$ cat src/rtl/hazard_pkg.sv
// Shared types and constants for the ID-stage hazard/stall controller.
package hazard_pkg;

  typedef enum logic [1:0] {
    RUN      = 2'd0,
    FLUSH    = 2'd1,
    MEM_WAIT = 2'd2
  } hz_state_t;

  localparam logic [4:0] REG_ZERO   = 5'd0;
  localparam int         WAIT_CNT_W = 8;

endpackage

$ cat src/rtl/hazard_loaduse_cmp.sv
// Combinational load-use detector: a load in EX whose destination feeds a source of the ID instruction.
module hazard_loaduse_cmp
  import hazard_pkg::*;
(
  input  logic       idex_mem_read,
  input  logic [4:0] idex_rt,
  input  logic [4:0] ifid_rs,
  input  logic [4:0] ifid_rt,
  input  logic       ifid_uses_rt,
  output logic       lu
);

  // $zero is never a real dependency, so a load targeting r0 cannot cause a stall.
  assign lu = idex_mem_read && (idex_rt != REG_ZERO) &&
              ((idex_rt == ifid_rs) || (ifid_uses_rt && (idex_rt == ifid_rt)));

endmodule

$ cat src/rtl/hazard_stall_ctrl.sv
// Stall/flush controller between IF/ID and ID/EX: load-use stalls, branch/jump flushes, data-memory waits.
// Optional HAZARD_PERF_CNT_EN adds stall_cycles / flush_events performance counters.
module hazard_stall_ctrl
  import hazard_pkg::*;
#(
  parameter int FLUSH_CYCLES = 1,
  parameter int MAX_MEM_WAIT = 8
) (
  input  logic        clk,
  input  logic        rst,
  input  logic [4:0]  ifid_rs,
  input  logic [4:0]  ifid_rt,
  input  logic        ifid_uses_rt,
  input  logic        idex_mem_read,
  input  logic [4:0]  idex_rt,
  input  logic        branch_taken,
  input  logic        jump_id,
  input  logic        dmem_req,
  input  logic        dmem_ready,
  output logic        pc_write,
  output logic        ifid_write,
  output logic        ifid_flush,
  output logic        idex_bubble,
  output logic        pipe_hold,
  output logic        mem_timeout,
  output logic [1:0]  state_o
`ifdef HAZARD_PERF_CNT_EN
  ,
  output logic [31:0] stall_cycles,
  output logic [31:0] flush_events
`endif
);

  localparam logic [2:0]            FLUSH_INIT = 3'(FLUSH_CYCLES - 1);
  localparam logic [WAIT_CNT_W-1:0] WAIT_MAX   = WAIT_CNT_W'(MAX_MEM_WAIT);
  localparam logic [WAIT_CNT_W-1:0] WAIT_SAT   = '1;

  hz_state_t             state, state_next;
  logic [WAIT_CNT_W-1:0] wait_cnt, wait_cnt_next;
  logic [2:0]            flush_cnt, flush_cnt_next;
  logic                  timeout_q;
  logic                  lu;
  logic                  mem_pending;
  logic                  eval_run;
  logic                  flush_event;

  hazard_loaduse_cmp u_lu_cmp (
    .idex_mem_read (idex_mem_read),
    .idex_rt       (idex_rt),
    .ifid_rs       (ifid_rs),
    .ifid_rt       (ifid_rt),
    .ifid_uses_rt  (ifid_uses_rt),
    .lu            (lu)
  );

  assign mem_pending = dmem_req && !dmem_ready;
  assign mem_timeout = timeout_q;
  assign state_o     = state;

  // MEM_WAIT releasing on dmem_ready behaves exactly like RUN for that cycle, hence the shared eval_run path.
  always_comb begin
    pc_write       = 1'b1;
    ifid_write     = 1'b1;
    ifid_flush     = 1'b0;
    idex_bubble    = 1'b0;
    pipe_hold      = 1'b0;
    flush_event    = 1'b0;
    eval_run       = 1'b0;
    state_next     = state;
    wait_cnt_next  = wait_cnt;
    flush_cnt_next = flush_cnt;

    case (state)
      RUN: eval_run = 1'b1;
      FLUSH: begin
        if (mem_pending) begin
          pc_write       = 1'b0;
          ifid_write     = 1'b0;
          pipe_hold      = 1'b1;
          state_next     = MEM_WAIT;
          wait_cnt_next  = WAIT_CNT_W'(1);
          flush_cnt_next = 3'd0;
        end else begin
          ifid_flush = 1'b1;
          if (flush_cnt <= 3'd1) begin
            state_next     = RUN;
            flush_cnt_next = 3'd0;
          end else begin
            flush_cnt_next = flush_cnt - 3'd1;
          end
        end
      end
      MEM_WAIT: begin
        if (!dmem_ready) begin
          pc_write   = 1'b0;
          ifid_write = 1'b0;
          pipe_hold  = 1'b1;
          if (wait_cnt != WAIT_SAT) wait_cnt_next = wait_cnt + WAIT_CNT_W'(1);
        end else begin
          eval_run = 1'b1;
        end
      end
      default: state_next = RUN;
    endcase

    if (eval_run) begin
      state_next     = RUN;
      wait_cnt_next  = '0;
      flush_cnt_next = 3'd0;
      if (mem_pending) begin
        pc_write      = 1'b0;
        ifid_write    = 1'b0;
        pipe_hold     = 1'b1;
        state_next    = MEM_WAIT;
        wait_cnt_next = WAIT_CNT_W'(1);
      end else if (branch_taken) begin
        ifid_flush  = 1'b1;
        idex_bubble = 1'b1;
        flush_event = 1'b1;
        if (FLUSH_CYCLES > 1) begin
          state_next     = FLUSH;
          flush_cnt_next = FLUSH_INIT;
        end
      end else if (lu) begin
        pc_write    = 1'b0;
        ifid_write  = 1'b0;
        idex_bubble = 1'b1;
      end else if (jump_id) begin
        ifid_flush  = 1'b1;
        flush_event = 1'b1;
      end
    end

    if (rst) begin
      pc_write    = 1'b1;
      ifid_write  = 1'b1;
      ifid_flush  = 1'b0;
      idex_bubble = 1'b0;
      pipe_hold   = 1'b0;
      flush_event = 1'b0;
    end
  end

  // Timeout latches on the edge where the wait count reaches the limit, so it is visible while wait_cnt==MAX.
  always_ff @(posedge clk) begin
    if (rst) begin
      state     <= RUN;
      wait_cnt  <= '0;
      flush_cnt <= 3'd0;
      timeout_q <= 1'b0;
    end else begin
      state     <= state_next;
      wait_cnt  <= wait_cnt_next;
      flush_cnt <= flush_cnt_next;
      if (wait_cnt_next == WAIT_MAX) timeout_q <= 1'b1;
    end
  end

`ifdef HAZARD_PERF_CNT_EN
  always_ff @(posedge clk) begin
    if (rst) begin
      stall_cycles <= 32'd0;
      flush_events <= 32'd0;
    end else begin
      if (!pc_write)   stall_cycles <= stall_cycles + 32'd1;
      if (flush_event) flush_events <= flush_events + 32'd1;
    end
  end
`endif

endmodule

$ cat config.mk
export PLATFORM = asap7
export DESIGN_NAME = hazard_stall_ctrl
export DESIGN_NICKNAME = d
export VERILOG_FILES = /design/src/rtl/hazard_pkg.sv /design/src/rtl/hazard_loaduse_cmp.sv /design/src/rtl/hazard_stall_ctrl.sv
export SDC_FILE = /design/constraint.sdc
export NUM_CORES = 1
export LEC_CHECK = 0
export BUFFER_PORTS_ARGS = -buffer_cell BUFx2_ASAP7_75t_R
export CAP_MARGIN = 20
export CORE_MARGIN = 1
export CORE_UTILIZATION = 40
export CORNER = TC
export CTS_CLUSTER_DIAMETER = 5
export CTS_CLUSTER_SIZE = 16
export DETAILED_ROUTE_END_ITERATION = 7
export PLACE_DENSITY = 0.74
export SYNTH_ARGS = -nofsm -noshare
export SYNTH_HDL_FRONTEND = slang
export SYNTH_HIERARCHICAL = 1
export SYNTH_MINIMUM_KEEP_SIZE = 0
export SYNTH_SLANG_ARGS = --single-unit
$ cat constraint.sdc
# times in ps, capacitances in fF
create_clock -name clk -period 300 [get_ports clk]
set_input_delay 60 -clock clk [delete_from_list [all_inputs] [get_ports clk]]
set_output_delay 60 -clock clk [all_outputs]
set_load 1 [all_outputs]
==> Yosys cells after proc, flatten, opt, wreduce, memory -nomap -nowiden <==
Cells that the tools add are included.
{ "totals": {"regBits": 14, "in_bits": 23, "out_inout_bits": 8, "elab_cells": 66} }
{ "op_classes": {"add_sub_neg": 2, "order_cmp": 1, "eq_ne": 8, "mux": 40, "reduce_logical": 11} }
{ "ops": {"columns": ["op", "count"], "rows": [
  ["$mux 8", 4],
  ["$mux 1", 25],
  ["$pmux 8 s2", 1],
  ["$eq 5x5->1", 2],
  ["$add 8x1->8 const B", 1],
  ["$eq 8x4->1 const B", 1],
  ["$mux 2", 4],
  ["$ne 8x8->1 const B", 1],
  ["$mux 3", 2],
  ["$pmux 1 s2", 3],
  ["$reduce_bool 5->1", 1],
  ["$logic_and 1x1->1", 4],
  ["$ne 4x4->1 const B", 1],
  ["$pmux 2 s2", 1],
  ["$reduce_or 2->1", 2],
  ["$le 3x1->1 const B", 1],
  ["$sub 3x1->3 const B", 1],
  ["$eq 2x1->1 const B", 1],
  ["$eq 2x2->1 const B", 1],
  ["$logic_not 2->1", 1],
  ["$ne 2x1->1 const B", 1],
  ["$reduce_and 2->1", 1],
  ["$logic_not 1->1", 1],
  ["$logic_or 1x1->1", 1]
]} }

==> Depth between registers and ports, before layout <==
Gate-level depths: netlist of the first run.
{ "depth": {"ltp_word": 10, "mapped_depth": 8, "depth_no_buf": 7} }

==> By module <==
Netlist of the first run, hierarchy kept.
{ "modules_own_cells": {"columns": ["mod", "n_inst", "cells_each", "area_each_um2", "seq_area_each_um2"], "rows": [
  ["hazard_stall_ctrl", 1, 68, 8.136, 2.916],
  ["hazard_loaduse_cmp", 1, 15, 2.216, 0.000]
]} }

==> Least setup slack after synthesis of the first run <==
OpenSTA, ideal clock, no wires.
{ "synth_path": {"path_type": "input to output", "start": "input port ifid_rt[2]", "end": "output port pc_write", "arrival_ps": 234.3, "t_required_ps": 240.0, "path_slack_ps": 5.7, "path_stages": 8, "path_buffers": 1, "cell_sequence": "XNOR2x1 > AND4x1 > AND3x1 > OA211x2 > INVx1 > OR2x2 > AO21x1 > BUFx2"} }
{ "synth_between": {"elab_chain_cells": 9} }
{ "synth_rtl": {"columns": ["element", "line_no", "source"], "rows": [
  ["start, declared", "hazard_stall_ctrl.sv:12", "input logic [4:0] ifid_rt,"],
  ["$eq 5x5->1", "hazard_loaduse_cmp.sv:15", "((idex_rt == ifid_rs) || (ifid_uses_rt && (idex_rt == ifid_rt)));"],
  ["$logic_and 1x1->1", "hazard_loaduse_cmp.sv:15", null],
  ["$logic_or 1x1->1", "hazard_loaduse_cmp.sv:15", null],
  ["$logic_and 1x1->1", "hazard_loaduse_cmp.sv:14", "assign lu = idex_mem_read && (idex_rt != REG_ZERO) &&"],
  ["named net lu", "hazard_stall_ctrl.sv:42", "logic lu;"],
  ["$mux 1 (5 in series)", null, null],
  ["end, declared", "hazard_stall_ctrl.sv:20", "output logic pc_write,"]
]} }
The timed path passes the listed nets, and every way through them passes these cells.

==> Worst setup path after layout of the first run <==
{ "layout_path": {"start": "input port idex_rt[2]", "end": "output port pc_write"} }
{ "layout_between": {"elab_chain_cells": 9, "elab_cells_between_ends": 12, "cone_classes": "2 x eq/ne; 5 x mux; 5 x reduce/logical"} }
{ "layout_rtl": {"columns": ["element", "line_no", "source"], "rows": [
  ["start, declared", "hazard_stall_ctrl.sv:15", "input logic [4:0] idex_rt,"],
  ["$eq 5x5->1", "hazard_loaduse_cmp.sv:15", null],
  ["$logic_and 1x1->1", "hazard_loaduse_cmp.sv:15", null],
  ["$logic_or 1x1->1", "hazard_loaduse_cmp.sv:15", null],
  ["$logic_and 1x1->1 (*)", "hazard_loaduse_cmp.sv:14", null],
  ["named net lu", "hazard_stall_ctrl.sv:42", null],
  ["$mux 1 (*)", "hazard_stall_ctrl.sv:124", "end else if (lu) begin"],
  ["$mux 1 (*)", "hazard_stall_ctrl.sv:116", "end else if (branch_taken) begin"],
  ["$mux 1 (*)", "hazard_stall_ctrl.sv:110", "if (mem_pending) begin"],
  ["$mux 1 (*)", "hazard_stall_ctrl.sv:106", "if (eval_run) begin"],
  ["$mux 1 (*)", "hazard_stall_ctrl.sv:134", "if (rst) begin"]
]} }
The timed path passes the listed nets; every way through them passes the cells marked *.

==> impl_metrics.py, run 1 <==
metrics = {
    "clock_network": {
        "cts.reportedPaths.clkPinSlew_ps": 20,
        "clk-insertion-delay-late_ps": 40,
        "cts_root_buf": "BUFx2_ASAP7_75t_R",
        "clock_sink_count": 10,
        "ctsHoldBuffers": 0,
        "cts_tree": "done",
        "clock_tree.buffer_depth": 2,
        "cts_buffers": 3,
        "htreeDepth": 1,
        "cts_setup_buffers": 0,
    },
    "sta": {
        "maximum_clock_rate_mhz": 3250,
        "slew-limit-headroom_pct": 80.8,
        "hold_violations": 0,
        "post-route-worst-setup-slack_ps": -7.73,
        "min_period_over_period_pct": 103,
        "rsz0062_at_grt": "true",
        "worstMarginPinSlew_ps": 61.4,
        "timing.final.max_slew_violations": 0,
        "finalSetupViolations": 2,
        "min_period_ps": 308,
        "fin_tns_setup_ps": -15.5,
        "fin_hold_ws_ps": 44.1,
        "skew_ps": 2.93,
    },
    "detailed_routing": {
        "ant_nets": 0,
        "post_drt_wl_per_cell_um": 1.39,
        "finalWirelength_um": 209,
        "detailedRoute.firstIterationViolations": 4,
        "vias": 829,
        "post_drt_via_cell_ratio": 5.53,
        "remaining_drc_errors": 0,
        "firstDrtPassIters": 2,
    },
    "run_status": {
        "violations": "setup timing",
        "status": "complete, but fails checks",
    },
    "global_routing": {
        "gr-total-overflow": 0,
        "grt_first_pass_wirelength_um": 351,
        "grt_start_max_net_pins": 9,
        "first_global_vias": 888,
        "grtUsageTotal_pct": 5.43,
    },
    "place": {
        "placement.io_buffers": 29,
        "dpl_worst_slack_ps": -20.7,
        "routabilityCongestion": 0.472,
        "place.detailed.hpwl_um": 172,
        "dp.cells": 146,
    },
    "floorplan": {
        "die-area_um2": 50.2,
        "start_util_pct": 42.4,
        "core_area_um2": 24.4,
        "floorplan.rows": 18,
        "design.portCount": 31,
        "die_width_um": 7.09,
        "die_h_um": 7.09,
    },
    "worst_setup_path": {
        "crit_path_start_kind": "input pin",
        "worst_path_slowest_cell": "AND4x1_ASAP7_75t_R",
        "required_ps": 240,
        "critPathKind": "input pin to output pin",
        "slowest_delay_ps": 31,
        "critical_path.top_delay_family": "simple AND/OR/NAND/NOR gates",
        "worstSetupEndpointType": "output pin",
        "worst_ep_arrival_time_ps": 248,
        "critPathBufInv": 3,
        "critical_path.max_fanout": 3,
        "worstPathCellList": "BUFx12f -> XNOR2x1 -> AND4x1 -> AND3x1 -> OA211x2 -> INVx2 -> OR2x2 -> AO21x1 -> BUFx3",
    },
    "yosys": {
        "ys_ff_latch": 10,
        "synth.cell_area_um2": 10.4,
        "netlist_instances": 83,
        "ys.flop_type": "DFFHQNx1_ASAP7_75t_R",
        "synth.net_count": 106,
        "postSynthAreaPerCell_um2": 0.125,
        "synth_seq_area_share_pct": 28.2,
        "ys_async_sr_fraction_pct": 0,
        "synth.distinct_cells": 24,
        "synth_warnings": 33,
    },
    "finish": {
        "layout-drive-gt1-share_pct": 48.2,
        "area.growth.synth_to_final_pct": 41.5,
        "nNetsFinal": 138,
        "n_antenna_cell": 0,
        "layoutNonFillerInstCount": 150,
        "final_util_pct": 60.0,
    },
    "pwr": {
        "worst_ir_drop_on_vdd_v": 0.00291,
        "pwr_density_cell_mw_per_mm2": 6350,
        "total_leakage_power_uw": 0.0129,
    },
    "job": {
        "max_cap_violations": 0,
    },
    "worst_hold_path": {
        "hold_path.class": "input pin to flip-flop",
    },
}
==> sequential cells by signal, summed over array words and instances (netlist names) <==
register,flops
state_o,1
wait_cnt,8
mem_timeout,1
==> worst reg2reg max path, stage by stage, from the launching register on <==
cell and delay, ps:
DFFHQNx1_ASAP7_75t_R 65, OR4x1_ASAP7_75t_R 66, OR3x1_ASAP7_75t_R 47, AND4x1_ASAP7_75t_R 23
OA211x2_ASAP7_75t_R 36, AO32x1_ASAP7_75t_R 32
==> path summary, 6_finish.rpt <==
kind	start	to	slack, ps	depth (start not counted)
setup / recovery	idex_rt[2]	pc_write	-8	9
setup reg to reg	wait_cnt[2]	mem_timeout	29	5
hold reg to reg	mem_timeout	mem_timeout	65	2
hold / removal	rst	wait_cnt[2]	44	2
==> where the power goes <==
part | internal (uW) | total (uW) | switching (uW)
logic | 15.0 | 22.4 | 7.41
registers | 39.7 | 40.1 | 0.362
clock network | 16.3 | 30.6 | 14.3
total | 71.0 | 93.1 | 22.1
==> Yosys cell counts, types with 2 or more instances <==
| library cell | n | share of area, % |
|---|---|---|
| DFFHQNx1_ASAP7_75t_R | 10 | 28 |
| XNOR2x2_ASAP7_75t_R | 6 | 9.3 |
| OAI21x1_ASAP7_75t_R | 2 | 2.3 |
| AO21x1_ASAP7_75t_R | 7 | 5.9 |
| BUFx2_ASAP7_75t_R | 4 | 2.8 |
| OR2x2_ASAP7_75t_R | 5 | 4.2 |
| NOR2x1_ASAP7_75t_R | 9 | 7.6 |
| INVx1_ASAP7_75t_R | 8 | 3.4 |
| OA21x2_ASAP7_75t_R | 2 | 2.0 |
| AND4x1_ASAP7_75t_R | 2 | 2.0 |
| AND3x1_ASAP7_75t_R | 3 | 2.5 |
| OA211x2_ASAP7_75t_R | 3 | 3.4 |
| OR4x1_ASAP7_75t_R | 3 | 3.0 |
| OR3x1_ASAP7_75t_R | 4 | 3.4 |
| XNOR2x1_ASAP7_75t_R | 4 | 6.8 |
| AOI211x1_ASAP7_75t_R | 3 | 5.1 |
==> cell type report <==
| cell class | instances | area [um^2] |
|---|---|---|
| Clock buffer | 4 | 0.335 |
| Fill cell | 132 | 9.75 |
| Inverter | 8 | 0.365 |
| Multi-Input combinational cell | 59 | 6.60 |
| Sequential cell | 10 | 2.92 |
| Tap cell | 36 | 1.05 |
| Tie cell | 1 | 0.0437 |
| Timing Repair Buffer | 32 | 3.34 |
==> metrics by stage <==
| step | area (um^2) | power, uW |
|---|---|---|
| after global placement | 13.3 | 60.0 |
| after CTS | 14.4 | 92.5 |
| final | 14.7 | 93.1 |
| after floorplan | 10.4 | 51.8 |
| after global routing | 14.7 | 95.8 |
| after detailed placement | 13.3 | 60.1 |
==> routing by layer <==
layer / global-route usage [%] / up-vias / routed length [um]
M3: 11.1 / 47 / 104
M5: 5.20 / 0 / 25
M7: 0 / - / 0
M1: - / 338 / -
M2: 9.41 / 417 / 66
M4: 1.00 / 27 / 13
M6: 0 / 0 / 0
==> what timing repair did <==
| item | 4_1_cts | 5_1_grt |
|---|---|---|
| pin swaps | 8 | 6 |
| endpoints found under the setup margin | 3 | 3 |
| gates resized for setup | 27 | 4 |
==> cell usage in the layout (no fill, tap or decap) <==
cell                  instances
BUFx2_ASAP7_75t_R            20
DFFHQNx1_ASAP7_75t_R         10
NOR2x1_ASAP7_75t_R            9
INVx1_ASAP7_75t_R             7
AO21x1_ASAP7_75t_R            7
BUFx3_ASAP7_75t_R             7
XNOR2x2_ASAP7_75t_R           6
OR2x2_ASAP7_75t_R             5
OR3x1_ASAP7_75t_R             4
BUFx6f_ASAP7_75t_R            4
XNOR2x1_ASAP7_75t_R           4
AND3x1_ASAP7_75t_R            3
OA211x2_ASAP7_75t_R           3
OR4x1_ASAP7_75t_R             3
AOI211x1_ASAP7_75t_R          3
BUFx12f_ASAP7_75t_R           3
OAI21x1_ASAP7_75t_R           2
OA21x2_ASAP7_75t_R            2
AND4x1_ASAP7_75t_R            2
BUFx4f_ASAP7_75t_R            2
INVx2_ASAP7_75t_R             1
AND3x2_ASAP7_75t_R            1
AOI21x1_ASAP7_75t_R           1
NAND2x1_ASAP7_75t_R           1
AO32x1_ASAP7_75t_R            1
TIELOx1_ASAP7_75t_R           1
AND5x1_ASAP7_75t_R            1
OR5x2_ASAP7_75t_R             1
==> logic make-up after synthesis <==
logic type	after synthesis	share of synthesized area, %
buffers and inverters	13	7.61
xor gates and xnor gates	10	16.1
and+or+nand+nor	30	26.9
other	1	0.423
DFF	10	28.2
AOI/OAI and AO/OA	19	20.8
(Power assumes the default switching activity.)
==> run 2: changes to the inputs <==
--- a/config.mk
+++ b/config.mk
@@ -5,6 +5,7 @@
 export SDC_FILE = /design/constraint.sdc
 export NUM_CORES = 1
 export LEC_CHECK = 0
+export ABC_AREA = 1
 export BUFFER_PORTS_ARGS = -buffer_cell BUFx2_ASAP7_75t_R
 export CAP_MARGIN = 20
 export CORE_MARGIN = 1
@@ -13,7 +14,7 @@
 export CTS_CLUSTER_DIAMETER = 5
 export CTS_CLUSTER_SIZE = 16
 export DETAILED_ROUTE_END_ITERATION = 7
-export PLACE_DENSITY = 0.74
+export PLACE_DENSITY = 0.72
 export SYNTH_ARGS = -nofsm -noshare
 export SYNTH_HDL_FRONTEND = slang
 export SYNTH_HIERARCHICAL = 1
==> run 2 against run 1 <==
Compared with the run above: the run now ends clean; critical path type unchanged; routed wire length shrank 8.6%; critical endpoint is now ifid_flush; critical path depth unchanged; die area rose by 12%; global-route usage shrank 0.62 points; clock skew down 0.074 ps; clock power about the same; via count up 0.72%.
==> impl_metrics.py, run 2 <==
metrics = {
    "clock_network": {
        "clk-insertion-delay-late_ps": 40,
        "clock_sink_count": 10,
        "cts_buffers": 3,
        "cts_tree": "done",
        "cts.reportedPaths.clkPinSlew_ps": 20,
        "clock_tree.buffer_depth": 2,
        "cts_root_buf": "BUFx2_ASAP7_75t_R",
        "ctsHoldBuffers": 0,
        "htreeDepth": 1,
    },
    "worst_setup_path": {
        "worst_path_slowest_cell": "OA211x2_ASAP7_75t_R",
        "worstSetupEndpointType": "output pin",
        "worst_r2r_startpoint": "wait_cnt[0]",
        "worstPathCellList": "BUFx2 -> XOR2x2 -> NOR2x1 -> NAND3x1 -> AOI21x1 -> INVx1 -> OA21x2 -> OA211x2 -> BUFx3",
        "critPathBufInv": 3,
        "crit_path_start_kind": "input pin",
        "required_ps": 240,
        "slowest_delay_ps": 37,
        "worst_ep_arrival_time_ps": 232,
        "worstSetupStartpoint": "ifid_rt[3]",
        "critical_path.max_fanout": 2,
        "critPathKind": "input pin to output pin",
        "critical_path.top_delay_family": "compound AO/OA/AOI/OAI gates",
    },
    "finish": {
        "layout_commonest_cell": "BUFx2_ASAP7_75t_R",
        "postLayoutCellArea_um2": 15.9,
        "nNetsFinal": 153,
        "n_antenna_cell": 0,
        "flip_flop_count_of_the_largest_register_after_layout": 8,
        "layout_common_cells": "24 x BUFx2_ASAP7_75t_R, 14 x NOR2x1_ASAP7_75t_R, 11 x INVx1_ASAP7_75t_R",
        "layout-drive-gt1-share_pct": 50.4,
        "largest-register": "wait_cnt",
        "area.growth.synth_to_final_pct": 31.4,
    },
    "global_routing": {
        "gr-total-overflow": 0,
        "first_global_vias": 931,
        "grtUsageTotal_pct": 4.80,
        "grt_first_pass_wirelength_um": 351,
        "grt_start_max_net_pins": 8,
    },
    "yosys": {
        "netlist.top_cell.by_area": "DFFHQNx1_ASAP7_75t_R",
        "yosys-top-cells-count": "14 x NOR2x1_ASAP7_75t_R, 11 x INVx1_ASAP7_75t_R, 10 x DFFHQNx1_ASAP7_75t_R, 10 x OAI21x1_ASAP7_75t_R, 9 x XOR2x2_ASAP7_75t_R",
        "synth_warnings": 33,
        "postSynthAreaPerCell_um2": 0.124,
        "ys.flop_type": "DFFHQNx1_ASAP7_75t_R",
        "synth.cell_area_um2": 12.1,
        "synth_seq_area_share_pct": 24.0,
        "yosys.cell_count.top_type": "NOR2x1_ASAP7_75t_R",
        "synth.top_cells.by_area": "DFFHQNx1_ASAP7_75t_R 24%, XOR2x2_ASAP7_75t_R 12%, NOR2x1_ASAP7_75t_R 10%",
        "netlist_instances": 98,
        "ys_ff_latch": 10,
        "ys_async_sr_fraction_pct": 0,
        "synth_top_area_share_pct": 24.0,
        "synth.net_count": 121,
        "synth.distinct_cells": 23,
    },
    "floorplan": {
        "die_width_um": 7.51,
        "floorplan.rows": 20,
        "start_util_pct": 41.2,
        "core_area_um2": 29.5,
        "design.portCount": 31,
        "die-area_um2": 56.3,
        "die_h_um": 7.51,
    },
    "detailed_routing": {
        "ant_nets": 0,
        "wirelength_m2_um": 59,
        "post_drt_wl_per_cell_um": 1.13,
        "maxUsedRoutingLayer": "M5",
        "m4_length_um": 15,
        "detailroute.wirelength.m3_um": 101,
        "vias": 835,
        "finalWirelength_um": 191,
        "firstDrtPassIters": 2,
        "detailedRoute.firstIterationViolations": 1,
        "post_drt_via_cell_ratio": 4.94,
        "remaining_drc_errors": 0,
    },
    "sta": {
        "fin_tns_setup_ps": 0,
        "hold_violations": 0,
        "worstMarginPinSlew_ps": 57.5,
        "min_period_ps": 292,
        "maximum_clock_rate_mhz": 3430,
        "timing.final.max_slew_violations": 0,
        "finalSetupViolations": 0,
        "skew_ps": 2.86,
        "min_period_over_period_pct": 97.2,
        "rsz0062_at_grt": "false",
        "slew-limit-headroom_pct": 82.0,
    },
    "pwr": {
        "total_leakage_power_uw": 0.0133,
        "pwr_density_cell_mw_per_mm2": 5970,
        "worst_ir_drop_on_vdd_v": 0.00275,
    },
    "place": {
        "place.detailed.hpwl_um": 173,
        "routabilityCongestion": 0.480,
        "placement.io_buffers": 29,
        "postPlaceCellArea_um2": 15.3,
    },
    "worst_hold_path": {
        "holdCritStartpoint": "rst",
        "hold_path.class": "input pin to flip-flop",
    },
    "run_status": {
        "status": "finished clean",
    },
    "job": {
        "max_cap_violations": 0,
    },
}
[run 2: cell types whose count changed after synthesis, moves of 4 or more]
cell	delta
AND2x2_ASAP7_75t_R	+4
XOR2x2_ASAP7_75t_R	+9
OAI21x1_ASAP7_75t_R	+8
NAND2x1_ASAP7_75t_R	+7
NOR2x1_ASAP7_75t_R	+5
XNOR2x1_ASAP7_75t_R	-4
AO21x1_ASAP7_75t_R	-7
XNOR2x2_ASAP7_75t_R	-5
OR2x2_ASAP7_75t_R	-4
NOR2x2_ASAP7_75t_R	+4
[run 2: timing repair]
| item | 4_1_cts | 5_1_grt |
|---|---|---|
| setup buffers | 0 | 0 |
| resized for setup | 0 | 15 |
| setup endpoints to repair | 0 | 1 |
[run 2: worst paths after layout]
| check | endpoint | slack, ps | cells after the start |
|---|---|---|---|
| setup / recovery | ifid_flush | 8 | 9 |
| hold / removal | wait_cnt[4] | 41 | 2 |
| setup reg to reg | mem_timeout | 66 | 8 |
| hold reg to reg | mem_timeout | 68 | 3 |
[run 2: metal layers]
layer / global-route usage, % / vias to the layer above
M1: - / 371
M2: 7.73 / 407
M3: 10.4 / 38
M4: 2.54 / 19
M5: 2.74 / 0
M6: 0 / 0
M7: 0 / -
[run 2: stage by stage]
stage          setup slack, ps  hold WS, ps  utilization, %  power (uW)  std cells
3_3_place_gp              3.06         66.7            51.9        65.0        165
3_5_place_dp              2.46         67.5            51.9        65.2        165
6_report                  8.35         41.0            54.1        95.1        169
5_1_grt                 0.0774         39.0            54.1        98.2        169
4_1_cts                   2.46         40.7            53.0        94.3        169
2_1_floorplan             37.1         69.4               -        56.8         98
[run 2: cell type report]
type                            count  area, um^2
Timing Repair Buffer               30        2.52
Fill cell                         164        13.5
Sequential cell                    10        2.92
Inverter                           11       0.481
Clock buffer                        4       0.335
Tap cell                           40        1.17
Tie cell                            1      0.0437
Multi-Input combinational cell     73        8.47
[run 2: cells by family after synthesis]
kind of cell              share of synthesized area [%]
other                                             0.361
xor gates and xnor gates                           13.2
DFF                                                24.0
and+or+nand+nor                                    35.9
buffers and inverters                              5.77
AOI/OAI and AO/OA                                  20.7
[run 2: power by group]
| part | switching (uW) | total (uW) | leakage [uW] | internal, uW |
|---|---|---|---|---|
| registers | 0.523 | 40.3 | 0.00220 | 39.7 |
| clock network | 14.1 | 30.4 | 0.000341 | 16.3 |
| logic | 9.96 | 24.5 | 0.0108 | 14.5 |
==> run 3: changes to the inputs <==
--- a/config.mk
+++ b/config.mk
@@ -8,13 +8,15 @@
 export ABC_AREA = 1
 export BUFFER_PORTS_ARGS = -buffer_cell BUFx2_ASAP7_75t_R
 export CAP_MARGIN = 20
+export CELL_PAD_IN_SITES_DETAIL_PLACEMENT = 1
+export CELL_PAD_IN_SITES_GLOBAL_PLACEMENT = 1
 export CORE_MARGIN = 1
-export CORE_UTILIZATION = 40
+export CORE_UTILIZATION = 38
 export CORNER = TC
 export CTS_CLUSTER_DIAMETER = 5
 export CTS_CLUSTER_SIZE = 16
 export DETAILED_ROUTE_END_ITERATION = 7
-export PLACE_DENSITY = 0.72
+export PLACE_DENSITY = 0.85
 export SYNTH_ARGS = -nofsm -noshare
 export SYNTH_HDL_FRONTEND = slang
 export SYNTH_HIERARCHICAL = 1
==> run 3 against run 2 <==
Compared with the run above: clock power shrank 25%; maximum frequency fell by 0.66%; critical endpoint unchanged; routed wire length rose by 18%; via count rose by 6.1%.
==> impl_metrics.py, run 3 (synthesized netlist as in run 2, its figures left out) <==
metrics = {
    "run_status": {
        "status": "finished clean",
    },
    "pwr": {
        "power.sequential.fraction_pct": 46.5,
        "total_leakage_power_uw": 0.0128,
        "cellInternalPower_uw": 63.9,
        "total_power_uw": 87.0,
        "total_net_switching_power_uw": 23.1,
        "worst_ir_drop_on_vdd_v": 0.00304,
        "comb_power_share_pct": 27.5,
        "pwr-share-clk_pct": 26.1,
        "pwr_density_cell_mw_per_mm2": 5580,
        "netSwitchingFraction_pct": 26.6,
    },
    "finish": {
        "multi_input_comb_area_um2": 8.47,
        "nNetsFinal": 153,
        "n_antenna_cell": 0,
        "final_util_pct": 51.4,
        "layoutNonFillerInstCount": 168,
        "layout_common_cells": "26 x BUFx2_ASAP7_75t_R, 14 x NOR2x1_ASAP7_75t_R, 11 x INVx1_ASAP7_75t_R",
        "filler_cell_count": 233,
        "flip_flop_count_of_the_largest_register_after_layout": 8,
        "largest-register": "wait_cnt",
        "layout-drive-gt1-share_pct": 50.0,
        "layout.area.seq_um2": 2.92,
        "area.growth.synth_to_final_pct": 28.5,
        "layout_commonest_cell": "BUFx2_ASAP7_75t_R",
    },
    "worst_setup_path": {
        "reg2reg_slack_ps": 61,
        "worst_path_slowest_cell": "OA211x2_ASAP7_75t_R",
        "critPathMostFrequentCell": "BUFx3_ASAP7_75t_R",
        "worst_r2r_startpoint": "wait_cnt[0]",
        "worstSetupStartpoint": "idex_rt[4]",
        "worstPathCellList": "BUFx3 -> XOR2x2 -> NOR2x1 -> NAND3x1 -> AOI21x1 -> INVx1 -> OA21x2 -> OA211x2 -> BUFx3",
        "crit-reg2reg-capture": "mem_timeout",
        "critPathKind": "input pin to output pin",
        "required_ps": 240,
        "worst_ep_arrival_time_ps": 234,
        "critical_path.max_fanout": 3,
        "crit_path_start_kind": "input pin",
        "crit_end": "ifid_flush",
        "slowest_delay_ps": 35,
        "r2r.worst_path.cells": 8,
        "worstSetupEndpointType": "output pin",
    },
    "floorplan": {
        "die_width_um": 7.65,
        "die_h_um": 7.65,
        "core_area_um2": 30.3,
        "floorplan.rows": 20,
        "start_util_pct": 40.0,
        "die-area_um2": 58.5,
        "design.portCount": 31,
    },
    "place": {
        "dpl_worst_slack_ps": 1.59,
        "routabilityCongestion": 0.479,
        "dp.cells": 165,
        "placement.io_buffers": 29,
        "place.detailed.hpwl_um": 209,
    },
    "global_routing": {
        "grtUsageTotal_pct": 5.08,
        "grt_start_max_net_pins": 8,
        "first_global_vias": 975,
        "gr-total-overflow": 0,
        "grt_first_pass_wirelength_um": 386,
    },
    "job": {
        "max_cap_violations": 0,
    },
    "clock_network": {
        "cts.reportedPaths.clkPinSlew_ps": 19,
        "ctsHoldBuffers": 0,
        "cts_buffers": 3,
        "cts_root_buf": "BUFx2_ASAP7_75t_R",
        "cts_setup_buffers": 0,
        "clk-insertion-delay-late_ps": 39,
        "cts_tree": "done",
        "clock_sink_count": 10,
        "htreeDepth": 1,
        "clock_tree.buffer_depth": 2,
    },
    "sta": {
        "fin_tns_setup_ps": 0,
        "maximum_clock_rate_mhz": 3410,
        "slew-limit-headroom_pct": 81.2,
        "post-route-worst-setup-slack_ps": 6.42,
        "min_period_over_period_pct": 97.9,
        "skew_ps": 2.61,
        "hold_violations": 0,
        "timing.final.max_slew_violations": 0,
        "worstMarginPinSlew_ps": 60.2,
        "min_period_ps": 294,
        "finalSetupViolations": 0,
        "rsz0062_at_grt": "false",
    },
    "worst_hold_path": {
        "hold_path_depth": 2,
        "hold_path.class": "input pin to flip-flop",
    },
    "detailed_routing": {
        "post_drt_via_cell_ratio": 5.27,
        "remaining_drc_errors": 0,
        "finalWirelength_um": 225,
        "wirelength_m2_um": 69,
        "vias": 886,
        "post_drt_wl_per_cell_um": 1.34,
        "firstDrtPassIters": 1,
        "m4_length_um": 23,
        "detailedRoute.firstIterationViolations": 0,
        "detailroute.wirelength.m3_um": 113,
        "ant_nets": 0,
    },
}
==> run 3: cell types whose count changed in the layout (fill, tap and decap cells not counted) <==
cell and change:
BUFx2_ASAP7_75t_R +2, BUFx6f_ASAP7_75t_R -3, BUFx4f_ASAP7_75t_R -2, BUFx3_ASAP7_75t_R +2
==> run 3: area by class of cell <==
class                   count  share of cell area [%]
well taps                  40                    7.48
clock buffers               3                    1.40
multi-input cells          73                    54.3
repair buffers             30                    14.7
flip-flops and latches     10                    18.7
tie cells                   1                   0.281
inverters                  11                    3.09
==> run 3: per-layer routing <==
layer / vias to the layer above / global-route usage [%] / part of all wire (%)
M6: 0 / 0 / 0
M1: 370 / - / -
M5: 0 / 3.32 / 7.6
M4: 19 / 2.40 / 10
M7: - / 0 / 0
M2: 451 / 8.49 / 31
M3: 46 / 10.7 / 50
==> run 3: worst min-delay path by stage <==
stage                   to  slack, ps         from
2_1_floorplan  mem_timeout         69  mem_timeout
3_3_place_gp   mem_timeout         66  mem_timeout
3_5_place_dp   mem_timeout         70  mem_timeout
4_1_cts        wait_cnt[1]         43          rst
5_1_grt        wait_cnt[4]         42          rst
6_report       wait_cnt[1]         43          rst
==> run 3: what timing repair did <==
item / in CTS / in global routing
gates resized for setup: 0 / 6
endpoints found under the hold margin: 0 / 0
endpoints found under the setup margin: 0 / 1
==> run 3: power by group through the flow <==
stage                     Sequential [uW]  Clock [uW]  Combinational [uW]
after floorplan                      41.8           0                15.1
after global placement               41.8           0                23.2
after detailed placement             41.8           0                23.6
after CTS                            40.4        23.0                23.6
after global routing                 40.3        24.5                25.0
final                                40.4        22.7                23.9
==> run 3: critical path: cells and delay by family <==
kind | cells | cell delay [ps]
and+or+nand+nor | 2 | 27
xor gates and xnor gates | 1 | 27
buffers and inverters | 3 | 46
AOI/OAI and AO/OA | 3 | 73
==> run 3: per-stage QoR <==
step	hold WS [ps]	area, um^2
floorplan	69.4	12.1
global placement	66.4	15.3
detailed placement	70.5	15.3
CTS	42.9	15.5
global route	42.4	15.6
finish	42.7	15.6
